--- src/rtl/axil_wdata_fifo.sv ---
// AXI4-Lite write-data channel buffer: in-order FIFO of W beats with per-lane
// strobe masking (zero-fill or merge with an old word) applied at the head.
module axil_wdata_fifo #(
  parameter int unsigned DATA_WIDTH = 32,
  parameter int unsigned DEPTH      = 4,
  parameter int unsigned MERGE      = 0,
  localparam int unsigned STRB_WIDTH = DATA_WIDTH / 8,
  localparam int unsigned CW         = $clog2(DEPTH) + 1
) (
  input  logic                  ACLK,
  input  logic                  ARESETn,
  input  logic                  WVALID,
  output logic                  WREADY,
  input  logic [DATA_WIDTH-1:0] WDATA,
  input  logic [STRB_WIDTH-1:0] WSTRB,
  output logic                  o_WVALID,
  input  logic                  i_WREADY,
  output logic [DATA_WIDTH-1:0] o_WDATA,
  output logic [STRB_WIDTH-1:0] o_WSTRB,
  input  logic [DATA_WIDTH-1:0] i_MERGE_DATA,
  output logic [CW-1:0]         o_COUNT,
  output logic                  o_NULL_BEAT
);

  localparam int unsigned PW = $clog2(DEPTH);

  logic [DATA_WIDTH-1:0] data_mem [DEPTH];
  logic [STRB_WIDTH-1:0] strb_mem [DEPTH];

  logic [PW-1:0] wp_q;
  logic [PW-1:0] rp_q;
  logic [CW-1:0] cnt_q;

  logic                  push;
  logic                  pop;
  logic [DATA_WIDTH-1:0] head_data;
  logic [STRB_WIDTH-1:0] head_strb;

  // Gating with ARESETn keeps every output quiet while reset is held, even
  // before the first reset edge has cleared the counter.
  assign WREADY   = ARESETn && (cnt_q != CW'(DEPTH));
  assign o_WVALID = ARESETn && (cnt_q != '0);
  assign o_COUNT  = ARESETn ? cnt_q : '0;

  assign push = WVALID && WREADY;
  assign pop  = o_WVALID && i_WREADY;

  always_ff @(posedge ACLK) begin
    if (!ARESETn) begin
      wp_q  <= '0;
      rp_q  <= '0;
      cnt_q <= '0;
    end else begin
      if (push) wp_q <= wp_q + 1'b1;
      if (pop)  rp_q <= rp_q + 1'b1;
      if (push && !pop)      cnt_q <= cnt_q + 1'b1;
      else if (pop && !push) cnt_q <= cnt_q - 1'b1;
    end
  end

  // Storage is deliberately not reset; push is already blocked during reset.
  always_ff @(posedge ACLK) begin
    if (push) begin
      data_mem[wp_q] <= WDATA;
      strb_mem[wp_q] <= WSTRB;
    end
  end

  assign head_data = data_mem[rp_q];
  assign head_strb = strb_mem[rp_q];

  always_comb begin
    o_WDATA     = '0;
    o_WSTRB     = '0;
    o_NULL_BEAT = 1'b0;
    if (o_WVALID) begin
      o_WSTRB     = head_strb;
      o_NULL_BEAT = (head_strb == '0);
      for (int i = 0; i < STRB_WIDTH; i++) begin
        if (head_strb[i])    o_WDATA[8*i +: 8] = head_data[8*i +: 8];
        else if (MERGE != 0) o_WDATA[8*i +: 8] = i_MERGE_DATA[8*i +: 8];
        else                 o_WDATA[8*i +: 8] = 8'h00;
      end
    end
  end

endmodule

--- config.mk ---
export PLATFORM = ihp-sg13g2
export DESIGN_NAME = axil_wdata_fifo
export DESIGN_NICKNAME = d
export VERILOG_FILES = /design/src/rtl/axil_wdata_fifo.sv
export SDC_FILE = /design/constraint.sdc
export NUM_CORES = 1
export LEC_CHECK = 0
export BUFFER_PORTS_ARGS = -buffer_cell sg13g2_buf_2
export CORE_MARGIN = 25
export CORE_UTILIZATION = 51
export DETAILED_ROUTE_END_ITERATION = 8
export PLACE_DENSITY = 0.74
export SLEW_MARGIN = 25
export SYNTH_ARGS = -nofsm -noshare
export SYNTH_HDL_FRONTEND = slang
export SYNTH_SLANG_ARGS = --single-unit
--- constraint.sdc ---
create_clock -name ACLK -period 2.7 [get_ports ACLK]
set_input_delay 0.135 -clock ACLK [delete_from_list [all_inputs] [get_ports ACLK]]
set_output_delay 0.135 -clock ACLK [all_outputs]
set_load 0.01 [all_outputs]
[Word-level counts from Yosys, hierarchy flattened]
Memories as Yosys holds them, arrays and structs flattened. A register that Yosys moved wholly into a read port is not among the register bits.
Index checks and enable logic that the tools add are counted.
Storage, ports and cells
  register bits: 7
  memory bits (writable): 144
  word-level logic and storage cells: 37
  memories kept: 2
Operators by class
  add/subtract/negate cells: 4
  eq/ne operators: 1
  multiplexer cells: 16
  reduce and logical (&&, ||, !) cells: 11
Memories
  data_mem: depth 4, width 32, read ports 1, clocked after memory_dff 1, write ports 1, RTL line 27  | logic [DATA_WIDTH-1:0] data_mem [DEPTH];
  strb_mem: depth 4, width 4, read ports 1, clocked after memory_dff 1, write ports 1, RTL line 28  | logic [STRB_WIDTH-1:0] strb_mem [DEPTH];
Operators with widths (count)
  two-way mux 32 bit: 1
  two-way mux 8 bit: 4
  two-way mux 3 bit: 3
  two-way mux 2 bit: 4
  logical AND 1 bit: 6
  adder 2 x 1 -> 2 bit, second input constant: 2
  zero test 4 bit: 1
  two-way mux 4 bit: 1
  adder 3 x 1 -> 3 bit, second input constant: 1
  two-way mux 1 bit: 3
  inequality test 3 bit, second input constant: 1
  nonzero test 3 bit: 1
  subtractor 3 x 1 -> 3 bit, second input constant: 1
  zero test 1 bit: 2
  nonzero test 2 bit: 1

[Depth between registers and ports, before layout]
  word-level depth: 7
  depth in mapped cells: 8
  depth with buffers taken out: 5

[Worst setup path after synthesis]
Ideal clock, no wire load.
  path kind: reg2reg
  start: register cnt_q[0]
  end: memory data_mem[1][0]
  setup time: 0.122 ns
  arrival: 1.047 ns
  slack: 1.531 ns
  cell stages (with the launch flop): 9
  path buffers: 3
  cells stage by stage: dfrbpq_1 buf_16 nor2b_2 a21o_2 inv_4 and4_2 buf_16 buf_16 mux2_1
Between the ends
  word-level cells in the longest chain between the ends: 5
Ends and longest elaborated chain
  start: declaration: RTL line 32  | logic [CW-1:0] cnt_q;
  start signal: assignment: RTL line 56  | if (push && !pop) cnt_q <= cnt_q + 1'b1;
  start signal: assignment: RTL line 57  | else if (pop && !push) cnt_q <= cnt_q - 1'b1;
  inequality test 3 bit: RTL line 41  | assign WREADY = ARESETn && (cnt_q != CW'(DEPTH));
  logical AND 1 bit: RTL line 41
  via WREADY: RTL line 13  | output logic WREADY,
  logical AND 1 bit: RTL line 45  | assign push = WVALID && WREADY;
  two-way mux 1 bit: RTL line 63  | if (push) begin
  two-way mux 1 bit (not written as such): RTL line 64  | data_mem[wp_q] <= WDATA;
  end: declaration: RTL line 27
The timed path passes the listed nets, and every way through them passes these cells.

==> run_results.csv <==
group,metric,value,unit
cts,cts_resized,0,
global_routing,antenna_found_initial,0,
cts,clk_latency,0.37,ns
critical_path,cp.required,2.57,ns
sta,final.setup.tns,0,ns
floorplanning,tapCellCount,0,
floorplanning,core,25380,sq um
finish,drive_above_1_share,19.11,%
routing,antenna_left,0,
power,power_density,424.6,nW/um^2
synth,synth.yosys.seq_area_share,57.16,%
critical_path,cp-start-kind,"flop",
cts,cts.sinks,153,
floorplanning,chipHeight,210.3,microns
synth,synthCells,456,
min_path,holdPathEnd,"wp_q[0]$_SDFFE_PN0P_",
finish,final_util,65.67,%
finish,stdcell_count,790,
global_routing,grt_usage,6.845,%
routing,wl,22460,microns
power,cellLeakagePower,682.8,nW
cts,cts.reportedPaths.clkPinSlew,0.03,ns
sta,relSlewSlack,81.64,%
status,status,"finished with violations",
cts,cts_root_buffer,"buf_8",
synth,syn_area,13110,sq um
sta,setup_viol,0,
critical_path,crit_path_cell_trace,"buf_2, buf_1, mux4_1, nor2b_1, buf_2",
critical_path,endpoint_kind,"output port",
critical_path,reg2reg_setup_slack,0.98,ns
critical_path,reg2reg_depth,7,
run,drv_cap,0,
floorplanning,pin_count,114,
global_routing,grt.metal4_usage,0,%
cts,cts_tree,"done",
global_routing,use_metal3,10.77,%
global_routing,grt_start_max_net_pins,17,
placement,io_buffers,81,
critical_path,reg2reg_to,"data_mem[1][1]$_DFFE_PP_",
routing,avgRoutedWirePerCell,28.43,microns
floorplanning,start_util,51.67,%
min_path,worstHoldPathCells,4,
sta,hold_violations,0,
placement,placed_cells,696,
synth,syn_avg_cell_area,28.76,sq um
critical_path,slowest_stage,"buf_1",
sta,final_max_slew_viol_count,0,
min_path,hp-start,"WVALID",
sta,worstMarginPinSlew,0.4603,ns
finish,area_growth_syn_to_layout,27.09,%
critical_path,critPathKind,"flop to output port",
routing,drtIter0Drc,146,
sta,finClkSkew,0.004339,ns
floorplanning,die_area,44250,sq um
sta,max_freq,503.0,MHz
routing,dr.pass1.iters,4,
routing,drc,0,
min_path,hp-class,"input port to flop",
finish,nets,857,
global_routing,grt_pass1_wl,34810,microns
placement,dp_hpwl,16380,microns
global_routing,grt_pass1_vias,4997,
routing,vias_per_cell,5.513,
global_routing,grt_util_metal2,17.30,%
power,peakVddDrop,0.005240,V
status,violations,"fanout limit",
global_routing,grt-busiest-layer,"Metal2",
placement,dp_slack,0.9827,ns
sta,period_needed,1.988,ns
critical_path,max_stage_delay,0.39,ns
synth,yosys_warnings,1,
synth,synth_cell_type_count,34,
synth,synth-seq-cells,153,
cts,cts-buffers-inserted,49,
global_routing,overflow,0,
sta,drv_fanout,1,
critical_path,cpMostUsedCell,"buf_2",
cts,h-tree-depth,5,
sta,period_share,73.63,%
sta,fin_ws,0.7120,ns
floorplanning,die_w,210.3,microns
critical_path,worstPathArrival,1.85,ns
critical_path,critical_path.reg2reg.startpoint,"cnt_q[2]$_SDFFE_PN0P_",
placement,gp_congestion,0.5201,
critical_path,cp_max_fo,8,
cts,cts_buffer_depth,3,
finish,num_antenna_cells,0,
floorplanning,rows,42,
routing,vias,4355,
sta,rsz0062_at_grt,"false",
placed cells by master (no fill, tap or decap), drive strengths merged:
| cell type | instances |
|---|---|
| dfrbpq | 153 |
| nor2b | 34 |
| and4 | 2 |
| nand2 | 5 |
| tiehi | 153 |
| inv | 18 |
| and2 | 4 |
| a21o | 2 |
| xor2 | 1 |
| nand3b | 3 |
| or3 | 2 |
| buf | 168 |
| nor2 | 6 |
| nand2b | 1 |
| nand3 | 4 |
| o21ai | 6 |
| mux2 | 145 |
| dlygate4sd3 | 38 |
| or4 | 1 |
| a221oi | 2 |
| a21oi | 3 |
| mux4 | 36 |
| nor4 | 2 |
| nand4 | 1 |
per-layer routing:
metal | up-vias | routed length (microns)
Metal5 | - | 0
Metal4 | 0 | 121
Metal3 | 17 | 9704
Metal2 | 2000 | 12630
Metal1 | 2338 | -
per-stage QoR:
stage          hold WS, ns  power [W]  cell area [sq um]
2_1_floorplan       0.2641   0.004372              14220
3_3_place_gp        0.2917   0.004493              14500
3_5_place_dp        0.3001   0.004534              14500
4_1_cts            0.07396   0.007114              16670
5_1_grt             0.1067   0.007288              16670
6_report            0.1034   0.007076              16670
worst max-delay path, delay by kind of cell, from the launching register on:
family | cells | cell delay, ns
buffers and inverters | 3 | 0.75
multiplexers | 1 | 0.32
flip-flops | 1 | 0.33
AND/OR/NAND/NOR | 1 | 0.09
cells in the mapped netlist:
master / count / share of area, %
a21o_1: 1 / 0.097
a21o_2: 1 / 0.11
a21oi_1: 3 / 0.21
a221oi_1: 2 / 0.22
and2_1: 4 / 0.28
and4_2: 2 / 0.25
buf_1: 5 / 0.28
buf_16: 9 / 3.1
buf_2: 6 / 0.42
buf_4: 3 / 0.33
buf_8: 8 / 1.4
dfrbpq_1: 153 / 57
inv_1: 8 / 0.33
inv_2: 1 / 0.055
inv_4: 1 / 0.083
inv_8: 1 / 0.14
mux2_1: 138 / 19
mux2_2: 7 / 1.1
mux4_1: 36 / 10
nand2_1: 5 / 0.28
nand2b_1: 1 / 0.069
nand3_1: 4 / 0.28
nand3b_1: 3 / 0.29
nand4_1: 1 / 0.083
nor2_1: 6 / 0.33
nor2b_1: 33 / 2.3
nor2b_2: 1 / 0.097
nor4_1: 1 / 0.083
nor4_2: 1 / 0.17
o21ai_1: 6 / 0.42
or3_2: 2 / 0.22
or4_1: 1 / 0.11
tiehi: 1 / 0.055
xor2_1: 1 / 0.11
report_power, final:
group          switching [W]  internal (W)
logic               0.000205      0.000466
registers           0.000167       0.00371
clock network       0.000760       0.00176
sequential cells by signal, indices dropped and copies added (netlist names), named ones only:
register  count
rp_q          2
cnt_q         3
data_mem    128
strb_mem     16
wp_q          2
cells by family after synthesis:
group,after synthesis,synth area share [%]
compound gates,13,1.052
mux,181,30.62
flops,153,57.16
other cells,1,0.05535
xor+xnor,1,0.1107
buf+inv,42,6.185
simple gates,65,4.815
area by class of cell:
type                       count  area (sq um)
sequential                   153          7495
tie                          153          1110
multi-input combinational    260          4799
inverter                      11         79.83
clock buffer                  49          1504
timing repair buffer         157          1638
clock inverter                 7         38.10
fill                        1127          8711
what timing repair did:
action	CTS	global route
hold buffers	38	0
endpoints found under the hold margin	152	0
setup buffers	0	0
worst max path at each step:
stage                           from                         to  slack [ns]
6_report                        flop                o_WDATA[10]        0.71
5_1_grt                         flop                 o_WDATA[9]        0.57
4_1_cts                         flop                o_WDATA[10]        0.65
3_5_place_dp   cnt_q[2]$_SDFFE_PN0P_  data_mem[1][12]$_DFFE_PP_        0.98
3_3_place_gp   cnt_q[2]$_SDFFE_PN0P_  data_mem[1][12]$_DFFE_PP_        1.00
2_1_floorplan  cnt_q[0]$_SDFFE_PN0P_   data_mem[1][0]$_DFFE_PP_        1.53
Note: power is estimated with default switching activity, not from simulation.
